===== src/rtl/alu_exec.sv =====
// Execute-stage ALU. Single-cycle logic/arith/compare ops finish with one
// registered cycle of latency. MUL is an iterative shift-add that runs for WIDTH
// cycles behind a start/busy/done handshake.
module alu_exec #(
  parameter int unsigned WIDTH = 32,
  parameter int unsigned CNT_W = 6
) (
  input  logic             clk,
  input  logic             rst_n,
  input  logic             i_start,
  input  logic [3:0]       i_alu_ctrl,
  input  logic [WIDTH-1:0] i_op_a,
  input  logic [WIDTH-1:0] i_op_b,
  output logic             o_busy,
  output logic             o_done,
  output logic [WIDTH-1:0] o_result,
  output logic             o_zero
);

  localparam logic [3:0] OpAnd = 4'b0000;
  localparam logic [3:0] OpOr  = 4'b0001;
  localparam logic [3:0] OpAdd = 4'b0010;
  localparam logic [3:0] OpSub = 4'b0110;
  localparam logic [3:0] OpSlt = 4'b0111;
  localparam logic [3:0] OpMul = 4'b1000;

  typedef enum logic [0:0] {
    StIdle,
    StMul
  } state_e;

  state_e           r_state;
  logic [WIDTH-1:0] r_acc;
  logic [WIDTH-1:0] r_a;
  logic [WIDTH-1:0] r_b;
  logic [CNT_W-1:0] r_cnt;
  logic [WIDTH-1:0] r_result;
  logic             r_zero;
  logic             r_done;
  logic             r_busy;

  logic [WIDTH-1:0] w_alu_res;
  logic [WIDTH-1:0] w_acc_next;
  logic             w_slt;
  logic             w_last_iter;

  // Single-cycle datapath; MUL and unassigned codes yield zero here.
  always_comb begin
    w_alu_res = '0;
    w_slt     = ($signed(i_op_a) < $signed(i_op_b));
    case (i_alu_ctrl)
      OpAnd:   w_alu_res = i_op_a & i_op_b;
      OpOr:    w_alu_res = i_op_a | i_op_b;
      OpAdd:   w_alu_res = i_op_a + i_op_b;
      OpSub:   w_alu_res = i_op_a - i_op_b;
      OpSlt:   w_alu_res = {{(WIDTH-1){1'b0}}, w_slt};
      default: w_alu_res = '0;
    endcase
  end

  // One shift-add step: add the shifted multiplicand when the multiplier LSB is set.
  always_comb begin
    w_acc_next  = r_b[0] ? (r_acc + r_a) : r_acc;
    w_last_iter = (r_cnt == CNT_W'(1));
  end

  // Control FSM with registered outputs; start is only looked at in StIdle.
  always_ff @(posedge clk or negedge rst_n) begin
    if (!rst_n) begin
      r_state  <= StIdle;
      r_acc    <= '0;
      r_a      <= '0;
      r_b      <= '0;
      r_cnt    <= '0;
      r_result <= '0;
      r_zero   <= 1'b0;
      r_done   <= 1'b0;
      r_busy   <= 1'b0;
    end else begin
      r_done <= 1'b0;
      case (r_state)
        StIdle: begin
          if (i_start) begin
            if (i_alu_ctrl == OpMul) begin
              r_acc   <= '0;
              r_a     <= i_op_a;
              r_b     <= i_op_b;
              r_cnt   <= CNT_W'(WIDTH);
              r_busy  <= 1'b1;
              r_state <= StMul;
            end else begin
              r_result <= w_alu_res;
              r_zero   <= (w_alu_res == '0);
              r_done   <= 1'b1;
            end
          end
        end
        StMul: begin
          r_acc <= w_acc_next;
          r_a   <= r_a << 1;
          r_b   <= r_b >> 1;
          r_cnt <= r_cnt - CNT_W'(1);
          if (w_last_iter) begin
            r_result <= w_acc_next;
            r_zero   <= (w_acc_next == '0);
            r_done   <= 1'b1;
            r_busy   <= 1'b0;
            r_state  <= StIdle;
          end
        end
        default: r_state <= StIdle;
      endcase
    end
  end

  assign o_busy   = r_busy;
  assign o_done   = r_done;
  assign o_result = r_result;
  assign o_zero   = r_zero;

endmodule

===== config.mk =====
export PLATFORM = ihp-sg13g2
export DESIGN_NAME = alu_exec
export DESIGN_NICKNAME = d
export VERILOG_FILES = /design/src/rtl/alu_exec.sv
export SDC_FILE = /design/constraint.sdc
export NUM_CORES = 1
export LEC_CHECK = 0
export ABC_AREA = 1
export BUFFER_PORTS_ARGS = -buffer_cell sg13g2_buf_1
export CAP_MARGIN = 10
export CORE_MARGIN = 20
export CORE_UTILIZATION = 44
export DETAILED_ROUTE_END_ITERATION = 12
export RECOVER_POWER = 50
export SLEW_MARGIN = 15
export SYNTH_ARGS = -nofsm -noshare
export SYNTH_HDL_FRONTEND = slang
export SYNTH_SLANG_ARGS = --single-unit

===== constraint.sdc =====
create_clock -name clk -period 2.9 [get_ports clk]
set_input_delay 0.145 -clock clk [delete_from_list [all_inputs] [get_ports clk]]
set_output_delay 0.145 -clock clk [all_outputs]
set_load 0.005 [all_outputs]

# ---- Yosys cells after proc, flatten, opt, wreduce, memory -nomap -nowiden
# Cells that the tools add are included.
dict set report word_totals {
  inputBits 71
  word_cells 67
  ff_bits 138
}
dict set report op_classes {
  n_lt_le_gt_ge 1
  eq_ne 10
  addsub 4
  reduce_logical 6
  bitwise 3
  muxes 34
}
# op count
set op_table {}
lappend op_table {{two-way mux 32 bit} 10}
lappend op_table {{case mux 32 bit (2 select lines)} 4}
lappend op_table {{case mux 32 bit (5 select lines)} 1}
lappend op_table {{adder 32 bit} 2}
lappend op_table {{logical NOT 32 bit} 2}
lappend op_table {{AND 32 bit} 1}
lappend op_table {{less-than comparator 32 bit} 1}
lappend op_table {{bitwise OR 32 bit} 1}
lappend op_table {{subtractor 32 bit} 1}
lappend op_table {{two-way mux 1 bit} 12}
lappend op_table {{two-way mux 6 bit} 2}
lappend op_table {{case mux 6 bit (2 select lines)} 1}
lappend op_table {{equality test 4 x 3 -> 1 bit (second input constant)} 2}
lappend op_table {{case mux 1 bit (2 select lines)} 4}
lappend op_table {{equality test 6 x 1 -> 1 bit (second input constant)} 1}
lappend op_table {{inequality test 2 bit (second input constant)} 3}
lappend op_table {{AND reduction 3 bit} 2}
lappend op_table {{subtractor 6 x 1 -> 6 bit (second input constant)} 1}
lappend op_table {{equality test 4 x 1 -> 1 bit (second input constant)} 1}
lappend op_table {{equality test 4 x 2 -> 1 bit (second input constant)} 1}
lappend op_table {{equality test 4 bit (second input constant)} 1}
lappend op_table {{logical NOT 4 bit} 1}
lappend op_table {{inequality test 2 x 1 -> 1 bit (second input constant)} 1}
lappend op_table {{AND reduction 2 bit} 1}
lappend op_table {{inverter 1 bit} 1}

# ---- Longest topological paths before layout
# Gate-level depths: netlist of run 1.
dict set report logic_depth {
  word_depth 6
  depth_mapped 51
  ltp_nobuf 51
}

# ---- Least setup slack after synthesis of run 1
# Ideal clock, no wire load.
dict set report synth_timing {
  path_kind {register to register}
  start {reg r_a[1]}
  end {reg r_zero, in the netlist o_zero}
  path_slack_ns 0.025
  arrival_ns 2.759
  stages_incl_launch_ff 41
  n_path_buf 0
  period_less_slack_ns 2.875
  cell_sequence {dfrbpq_1 -> xor2_1 -> nand2_2 -> nand2_2 -> nand2_2 -> nand2_2 -> nand2_2 -> nand2_2 -> nand3_1 -> nand2_2 -> nand2_2 -> nand2_2 -> nand3_1 -> nand2_2 -> nand3_1 -> nand2_2 -> nand3_1 -> nand2_2 -> [... 5 more ...] -> nand2_2 -> nand3_1 -> nand2_2 -> nand3_1 -> nand2_2 -> nand3_1 -> nand2_2 -> nand2_1 -> nand2_1 -> nand3_1 -> o21ai_1 -> nand3_1 -> nor3_2 -> nor2b_2 -> nand2_2 -> nand2_2 -> nand2_2 -> nand2_2}
}
dict set report synth_via {
  elab_chain_cells 5
}
# item line
set synth_lines {}
lappend synth_lines {{from (decl)} 34} ;# logic [WIDTH-1:0] r_a;
lappend synth_lines {{from (signal assigned)} 86} ;# r_a <= i_op_a;
lappend synth_lines {{from (signal assigned)} 100} ;# r_a <= r_a << 1;
lappend synth_lines {{adder 32 bit} 63} ;# w_acc_next = r_b[0] ? (r_acc + r_a) : r_acc;
lappend synth_lines {{two-way mux 32 bit} 63}
lappend synth_lines {{logical NOT 32 bit} 105} ;# r_zero <= (w_acc_next == '0);
lappend synth_lines {{two-way mux 1 bit} 103} ;# if (w_last_iter) begin
lappend synth_lines {{case mux 1 bit (2 select lines)} 81} ;# case (r_state)
lappend synth_lines {{to (signal assigned)} 93} ;# r_zero <= (w_alu_res == '0);
lappend synth_lines {{to (signal assigned)} 105}
lappend synth_lines {{to (decl)} 38} ;# logic r_zero;
# Every way passes these cells. The select of a mux whose other input is x is not followed.
# A chain may end at the register's enable or synchronous reset.

# ---- Worst setup path in the final report of run 1
dict set report layout_timing {
  start {reg r_acc[1]}
  end {reg r_zero, in the netlist o_zero}
}
dict set report layout_via {
  elab_chain_cells 5
}
# item line
set layout_lines {}
lappend layout_lines {{from (decl)} 33} ;# logic [WIDTH-1:0] r_acc;
lappend layout_lines {{from (signal assigned)} 99} ;# r_acc <= w_acc_next;
lappend layout_lines {{adder 32 bit} 63}
lappend layout_lines {{two-way mux 32 bit *} 63}
lappend layout_lines {{logical NOT 32 bit *} 105}
lappend layout_lines {{two-way mux 1 bit *} 103}
lappend layout_lines {{case mux 1 bit (2 select lines) *} 81}
# Mark *: on every way between the ends. The rest lies on a longest branch, timed or not. The select of a mux whose other input is x is not followed.

==> results of run 1 <==
[worst max-delay path by stage]
stage	from	end	slack, ns	cells past startpoint
6_report	r_acc[1]	o_zero	-0.60	42
2_1_floorplan	r_a[1]	o_zero	0.03	40
5_1_grt	r_acc[0]	o_result[31]	-0.90	42
3_5_place_dp	i_op_b[1]	o_zero	-0.49	36
3_3_place_gp	r_a[1]	o_zero	-0.46	38
4_1_cts	r_a[1]	o_zero	-0.42	38
[through the flow]
step / std cells / hold WS [ns] / instance area (µm²) / setup WS, ns
2_1_floorplan: 1757 / 0.2420 / 20390 / 0.02520
3_3_place_gp: 2134 / 0.2747 / 23080 / -0.4603
3_5_place_dp: 2134 / 0.2792 / 23080 / -0.4942
4_1_cts: 2259 / 0.008566 / 25190 / -0.4221
5_1_grt: 2281 / 0.02945 / 25520 / -0.9024
6_report: 2281 / 0.05337 / 25520 / -0.5997
[repair_timing]
action                                  in CTS  in global routing
hold buffers                                 1                  0
resized for setup                           18                 38
endpoints found under the setup margin      18                 25
pin swaps                                   12                 17
setup buffers                               65                 38
hold endpoints to repair                     1                  0
gates cloned                                 0                  0
[synthesized netlist by cell type, types with 2 or more instances]
cell	instances
and2_1	4
a22oi_1	35
nor2b_2	2
nand2_1	340
dfrbpq_1	138
xor2_1	6
inv_4	4
inv_2	13
nand4_1	5
nand3_1	96
a21oi_1	166
inv_8	2
nand2b_1	32
buf_1	58
nand3b_1	2
nor2_2	12
inv_1	253
nor3_2	2
o21ai_1	154
nor2_1	199
a21o_1	28
nand2_2	108
nor3_1	12
mux2_1	26
a221oi_1	5
nor2b_1	20
buf_8	6
xnor2_1	21
nor4_1	2
[critical path, delay by kind of cell (launching register included)]
kind                      cells  cell delay [ns]
and+or+nand+nor              30             2.34
buffers and inverters         9             0.60
xor gates and xnor gates      1             0.11
AOI/OAI and AO/OA             2             0.14
DFF                           1             0.19
[final cells by class]
type,count,share of cell area (%)
flip-flops and latches,138,26.51
inverters,272,6.100
clock inverters,10,0.2133
repair buffers,530,15.56
clock buffers,49,5.894
multi-input cells,1282,45.72
[state kept, by name, indices dropped and copies added, names as in the netlist]
signal / flops
o_busy: 1
o_done: 1
o_result: 32
o_zero: 1
r_a: 32
r_acc: 32
r_b: 32
r_cnt: 6
r_state: 1
[cells by family after synthesis]
| group | share of synthesized area [%] |
|---|---|
| compound gates | 18.34 |
| flops | 33.15 |
| xor+xnor | 1.922 |
| simple gates | 33.86 |
| mux | 2.313 |
| buf+inv | 10.41 |
[power by group through the flow]
stage	Combinational, W	Sequential [W]	Clock [W]
2_1_floorplan	0.00199	0.00358	0
5_1_grt	0.00385	0.00366	0.00252
3_5_place_dp	0.00291	0.00363	0
6_report	0.00345	0.00362	0.00241
3_3_place_gp	0.00284	0.00362	0
4_1_cts	0.00325	0.00362	0.00242
[metal layers]
layer / GRT usage [%] / vias to the layer above / wire [µm]
Metal4: 0.07345 / 0 / 1328
Metal3: 17.47 / 263 / 23940
Metal1: - / 6758 / -
Metal2: 23.64 / 5760 / 25130
Metal5: 0 / - / 0
[layout by cell type, fill, tap and decap left out, types with 18 or more instances in the layout]
| cell | n |
|---|---|
| a21o_1 | 28 |
| nand2_1 | 327 |
| buf_8 | 36 |
| nand2_2 | 121 |
| xnor2_1 | 21 |
| inv_1 | 260 |
| dfrbpq_1 | 136 |
| a21oi_1 | 153 |
| nand2b_1 | 32 |
| nor2_1 | 194 |
| nor2b_1 | 18 |
| a22oi_1 | 35 |
| mux2_1 | 26 |
| o21ai_1 | 154 |
| buf_1 | 512 |
| nand3_1 | 96 |
==> impl_metrics.toml, run 1 <==
[floorplanning]
die_w_um = 255.3
io_pins = 106
initial_utilization_pct = 44.80
die_area_um2 = 65170
core_um2 = 45520
fp.dieH_um = 255.3
taps = 0
num_rows = 56

[worst_setup_path]
r2r_end = "o_zero"
crit_path_frequent_cell = "nand2_2"
worst_ep_arrival_time_ns = 3.75
r2r_cells = 42
critPathMaxFanout = 2
crit_required_ns = 3.16
cp_slowest_cell = "dfrbpq_2"
r2r-start = "r_acc[1]"
slowest_delay_ns = 0.19
crit_type = "register to register"
worstSetupStartpointType = "register"
cp-end-kind = "register"
reg2reg_setup_slack_ns = -0.60

[routing]
antenna_left = 0
avgRoutedWirePerCell_um = 22.09
first_pass_iters = 4
vias = 12781
wl_um = 50390
drt_iter0_markers = 651
drt-vias-per-instance = 5.603
route.detailed.drc = 0

[sta]
rsz0062_at_grt = "true"
setup_viol = 17
worstMarginPinSlew_ns = 0.3103
hold_violations = 0
skew_ns = 0.01215
setup_ws_ns = -0.5997
final.setup.tns_ns = -5.259
drv_fanout = 1
drv_slew = 0
fmax_mhz = 285.7
period_needed_ns = 3.500
maxSlewHeadroom_pct = 87.62
fin_crit_sh_pct = 120.7

[global_route]
first_global_vias = 12856
antenna_found_initial = 0
grt-ovfl-total = 0
grt_pass1_wl_um = 79410
grt_usage_pct = 10.14
grt_max_degree = 17

[layout]
register_area_um2 = 6764
multiInputGateArea_um2 = 11670
final_core_util_pct = 56.06
drive_gt1_share_pct = 11.09
antenna_cells = 0
area_delta_synth_final_pct = 25.13
fillers = 2736
finish.net_count = 2344

[cts]
cts_max_level = 5
cts_buffers = 49
clock-root-buffer = "buf_8"
clk_latency_ns = 0.38
cts_sinks = 138
tritoncts = "done"
clk_path_buf_depth = 3
clkTransAtPathRegs_ns = 0.03

[yosys]
syn-num-nets = 1828
synth_largest_type_area_fraction_pct = 33.15
yosys.area.top_type = "dfrbpq_1"
synthFlopType = "dfrbpq_1"
syn-cell-area_um2 = 20390
synth.top_cells.by_area = "dfrbpq_1 (33%), nand2_1 (12%), a21oi_1 (7.4%)"
synth_seq_cells = 138
yosysSeqAreaShare_pct = 33.15
syn_area_per_cell_um2 = 11.61
yosys_warnings = 1
synth_cell_type_count = 35
syn_inst = 1757

[worst_hold_path]
holdCritPathClass = "input pin to register"
min_path_cells = 3
hold_end = "r_b[11]"
min_from = "i_op_b[11]"

[power_and_ir_drop]
fin_total_pwr_w = 0.009484
combPwrFrac_pct = 36.4
switching_share_pct = 30.88
power_frac_seq_pct = 38.2
power.internal_w = 0.006555
leakage_nw = 1368
power_switching_w = 0.002928
powerDensity_nw_per_um2 = 371.7
clkPwrFrac_pct = 25.4
ir_drop_uv = 9105

[run_status]
violations = "fanout limit, setup timing"
status = "finished with violations"

[job]
drv_cap = 0

[place]
port_buffers = 105
dp_hpwl_um = 39450
routabilityCongestion = 0.5233
No activity file was read; power rests on OpenSTA's default activity.
==> run 2: changes to the inputs <==
--- a/config.mk
+++ b/config.mk
@@ -8,6 +8,7 @@
 export ABC_AREA = 1
 export BUFFER_PORTS_ARGS = -buffer_cell sg13g2_buf_1
 export CAP_MARGIN = 10
+export CORE_ASPECT_RATIO = 1.75
 export CORE_MARGIN = 20
 export CORE_UTILIZATION = 44
 export DETAILED_ROUTE_END_ITERATION = 12
==> impl_metrics.toml, run 2 (synthesis gave the netlist of run 1 again) <==
[layout]
area_delta_synth_final_pct = 28.05
multiInputGateArea_um2 = 11630
final_cell_mix = "buf_1 (505), nand2_1 (330), inv_1 (260)"
antenna_cells = 0
instances_no_fill = 2272
finish.net_count = 2335
drive_gt1_share_pct = 10.74
layout_commonest_cell = "buf_1"
fillers = 2728
register_area_um2 = 6762

[cts]
clk_path_buf_depth = 3
cts_max_level = 5
cts_sinks = 138
cts_buffers = 49
clkTransAtPathRegs_ns = 0.02
tritoncts = "done"
clock-root-buffer = "buf_16"
cts_hold_buf = 0
clk_latency_ns = 0.29

[sta]
holdWs_ns = 0.08840
fmax_mhz = 305.7
drv_slew = 0
final.setup.tns_ns = -3.629
worstMarginPinSlew_ns = 0.2817
maxSlewHeadroom_pct = 88.76
period_needed_ns = 3.271
setup_ws_ns = -0.3710
fin_crit_sh_pct = 112.8
skew_ns = 0.009763
setup_viol = 17
rsz0062_at_grt = "true"
hold_violations = 0
drv_fanout = 1

[worst_setup_path]
crit_path_frequent_cell = "nand2_2"
worst_ep_arrival_time_ns = 3.44
r2r_end = "o_zero"
r2r_cells = 40
slowest_delay_ns = 0.18
reg2reg_setup_slack_ns = -0.37
worstSetupStartpointType = "register"
cp-end-kind = "register"
cp-endpoint = "o_zero"
critPathMaxFanout = 3
r2r-start = "r_acc[1]"
crit_type = "register to register"
cp_slowest_cell = "dfrbpq_2"
crit_start = "r_acc[1]"
crit_required_ns = 3.07

[routing]
drt-vias-per-instance = 5.534
wl_um = 48710
first_pass_iters = 5
dr_wl_metal4_um = 2449
vias = 12574
antenna_left = 0
drt_iter0_markers = 610
avgRoutedWirePerCell_um = 21.44
drt-metal2-wl_um = 25780
dr_wl_metal3_um = 20470
route.detailed.drc = 0

[place]
routabilityCongestion = 0.5161
dp_hpwl_um = 40020
pre_cts_slack_ns = -0.4923
port_buffers = 105
place_inst = 2169

[floorplanning]
io_pins = 106
taps = 0
die_area_um2 = 65850
die_w_um = 202.7
fp.dieH_um = 324.8
initial_utilization_pct = 44.94
core_um2 = 45380
num_rows = 74

[global_route]
grt_pass1_wl_um = 77120
grt_usage_pct = 9.859
antenna_found_initial = 0
first_global_vias = 12271
grt_max_degree = 17
grt-ovfl-total = 0

[worst_hold_path]
holdCritPathClass = "input pin to register"
min_path_cells = 3

[power_and_ir_drop]
ir_drop_uv = 10630
powerDensity_nw_per_um2 = 387.5
leakage_nw = 1332

[job]
drv_cap = 0

[run_status]
status = "finished with violations"
violations = "fanout limit, setup timing"
[run 2: cell types whose count changed in the layout (fill, tap and decap cells not counted), sizes merged]
cell	change
dlygate4sd3	-1
buf	-8
[run 2: worst min-delay path by stage]
stage / startpoint / endpoint
2_1_floorplan: rst_n / o_busy
3_5_place_dp: o_result[15] / o_result[15]
6_report: i_op_b[31] / r_b[31]
5_1_grt: i_op_b[31] / r_b[31]
3_3_place_gp: o_result[19] / o_result[19]
4_1_cts: i_op_b[31] / r_b[31]
[run 2: critical path: cells and delay by family (launching register included)]
family | cells | cell delay (ns)
and+or+nand+nor | 38 | 2.75
DFF | 1 | 0.18
xor gates and xnor gates | 1 | 0.14
AOI/OAI and AO/OA | 1 | 0.07
[run 2: repair_timing]
action	in CTS	in global routing
pin swaps	9	11
setup endpoints to repair	15	23
gates resized for setup	15	25
setup buffers	28	18
gates cloned	0	0
[run 2: metal layers]
layer,GRT usage (%),share of wire [%],up-vias
Metal1,-,-,6745
Metal4,0.2983,5.0,2
Metal3,14.66,42,365
Metal2,25.68,53,5462
Metal5,0,0.0082,-
[run 2: final cells by class]
type	instances	share of cell area (%)
clock inverter	10	0.2084
clock buffer	49	8.511
multi-input combinational	1282	44.54
sequential	138	25.89
timing repair buffer	521	14.88
inverter	272	5.961
[run 2: power by group]
group          total (W)  switching [W]  internal [W]
clock            0.00329       0.000840       0.00245
sequential       0.00363       0.000259       0.00337
combinational    0.00319        0.00178       0.00141
total             0.0101        0.00288       0.00724
[run 2: through the flow]
stage / cell area [µm²] / utilization [%] / total power, W
3_5_place_dp: 23330 / 51.41 / 0.006556
2_1_floorplan: 20390 / - / 0.005567
3_3_place_gp: 23330 / 51.41 / 0.006491
6_report: 26110 / 57.54 / 0.01012
4_1_cts: 25870 / 57.00 / 0.01002
5_1_grt: 26110 / 57.54 / 0.01067
==> run 3: changes to the inputs <==
--- a/config.mk
+++ b/config.mk
@@ -6,12 +6,12 @@
 export NUM_CORES = 1
 export LEC_CHECK = 0
 export ABC_AREA = 1
-export BUFFER_PORTS_ARGS = -buffer_cell sg13g2_buf_1
 export CAP_MARGIN = 10
 export CORE_ASPECT_RATIO = 1.75
 export CORE_MARGIN = 20
 export CORE_UTILIZATION = 44
 export DETAILED_ROUTE_END_ITERATION = 12
+export DONT_BUFFER_PORTS = 1
 export RECOVER_POWER = 50
 export SLEW_MARGIN = 15
 export SYNTH_ARGS = -nofsm -noshare
==> impl_metrics.toml, run 3 (synthesis gave the netlist of run 1 again) <==
[sta]
worstMarginPinSlew_ns = 0.2948
maxSlewHeadroom_pct = 88.24
holdWs_ns = -0.02795
fmax_mhz = 305.1
fin_crit_sh_pct = 113.0
final.setup.tns_ns = -3.098
drv_slew = 0
rsz0062_at_grt = "true"
hold_violations = 37
period_needed_ns = 3.278
setup_ws_ns = -0.3778
drv_fanout = 1
skew_ns = 0.007346
setup_viol = 17

[cts]
clk_latency_ns = 0.29
tritoncts = "done"
clkTransAtPathRegs_ns = 0.02
clock-root-buffer = "buf_16"
cts_sinks = 138
cts_buffers = 49
cts_max_level = 5
clk_path_buf_depth = 3

[worst_setup_path]
crit_required_ns = 3.07
r2r-start = "r_acc[1]"
cp-end-kind = "register"
crit_type = "register to register"
slowest_delay_ns = 0.18
worstSetupStartpointType = "register"
crit_path_frequent_cell = "nand2_2"
cp_slowest_cell = "dfrbpq_2"
worst_ep_arrival_time_ns = 3.45
crit_start = "r_acc[1]"
critPathMaxFanout = 2

[global_route]
first_global_vias = 11834
grt_usage_pct = 9.818
grt-ovfl-total = 0
grt_pass1_wl_um = 76080
antenna_found_initial = 1
grt_max_degree = 139

[routing]
wl_um = 48950
avgRoutedWirePerCell_um = 23.22
vias = 12327
drt-vias-per-instance = 5.848
antenna_left = 0
drt_iter0_markers = 634
route.detailed.drc = 0
first_pass_iters = 5

[power_and_ir_drop]
leakage_nw = 1410
power_switching_w = 0.002885
combPwrFrac_pct = 31.2
powerDensity_nw_per_um2 = 406.6
power_frac_seq_pct = 36.0
power.internal_w = 0.007242
clkPwrFrac_pct = 32.8
ir_drop_uv = 20810
switching_share_pct = 28.49

[floorplanning]
die_w_um = 202.7
initial_utilization_pct = 44.94
num_rows = 74
die_area_um2 = 65850
fp.dieH_um = 324.8
core_um2 = 45380
io_pins = 106
taps = 0

[place]
dp_hpwl_um = 38540
port_buffers = 0
postPlaceCellArea_um2 = 22060
routabilityCongestion = 0.5093

[run_status]
status = "finished with violations"
violations = "hold timing, fanout limit, setup timing"

[layout]
finish.net_count = 2171
layout_commonest_cell = "buf_1"
area_delta_synth_final_pct = 22.16
stdcell_area_um2 = 24910
drive_gt1_share_pct = 11.39
antenna_cells = 0
final_cell_mix = "buf_1 (341), nand2_1 (330), inv_1 (261)"

[job]
drv_cap = 0

[worst_hold_path]
holdCritPathClass = "input pin to async pin"
run 3: cell count changes in the layout (fill, tap and decap cells not counted), sizes merged:
cell,previous run,this run
buf,570,402
dlygate4sd3,0,4
run 3: layout make-up:
type | instances | area [µm²]
fill | 2717 | 20470
multi-input combinational | 1282 | 11640
sequential | 138 | 6764
timing repair buffer | 357 | 2678
clock buffer | 49 | 2223
inverter | 272 | 1555
clock inverter | 10 | 54.43
run 3: path summary, 6_finish.rpt:
check / to / slack [ns] / depth (start not counted)
setup / recovery: o_zero / -0.38 / 39
hold / removal: r_acc[25] / -0.03 / 0
setup reg to reg: o_zero / -0.38 / 39
hold reg to reg: r_b[11] / 0.29 / 2
max in group asynchronous: r_b[4] / 2.78 / 0
min in group clk: r_b[6] / 0.03 / 2
run 3: timing repair:
action	in CTS	in global routing
hold endpoints to repair	4	0
pin swaps	5	14
resized for setup	13	26
endpoints found under the setup margin	14	24
setup buffers	39	30
hold buffers	4	0
run 3: power groups by stage:
| stage | registers (W) | logic [W] | clock network (W) |
|---|---|---|---|
| 5_1_grt | 0.00371 | 0.00354 | 0.00344 |
| 4_1_cts | 0.00366 | 0.00306 | 0.00334 |
| 3_5_place_dp | 0.00366 | 0.00283 | 0 |
| 6_report | 0.00364 | 0.00316 | 0.00332 |
| 2_1_floorplan | 0.00358 | 0.00199 | 0 |
| 3_3_place_gp | 0.00366 | 0.00276 | 0 |
run 3: metal layers:
layer | part of all wire (%) | GRT usage, % | up-vias | wire length, µm
Metal2 | 52 | 25.46 | 5497 | 25610
Metal5 | 0 | 0 | - | 0
Metal4 | 5.2 | 0.07292 | 0 | 2557
Metal1 | - | - | 6418 | -
Metal3 | 42 | 14.86 | 412 | 20780
run 3: worst max-delay path, delay by kind of cell, from the launching register on:
kind | cells | cell delay, ns
and+or+nand+nor | 36 | 2.65
buffers and inverters | 1 | 0.11
AOI/OAI and AO/OA | 1 | 0.07
xor gates and xnor gates | 1 | 0.14
DFF | 1 | 0.18
run 3: metrics by stage:
step	std cells	setup slack (ns)	utilization (%)	total power, W
after CTS	2098	-0.3274	54.50	0.01005
after floorplan	1757	0.02520	-	0.005567
after global placement	1997	-0.3698	48.61	0.006415
after detailed placement	1997	-0.3932	48.61	0.006489
final	2108	-0.3778	54.90	0.01013
after global routing	2108	-0.7373	54.90	0.01068
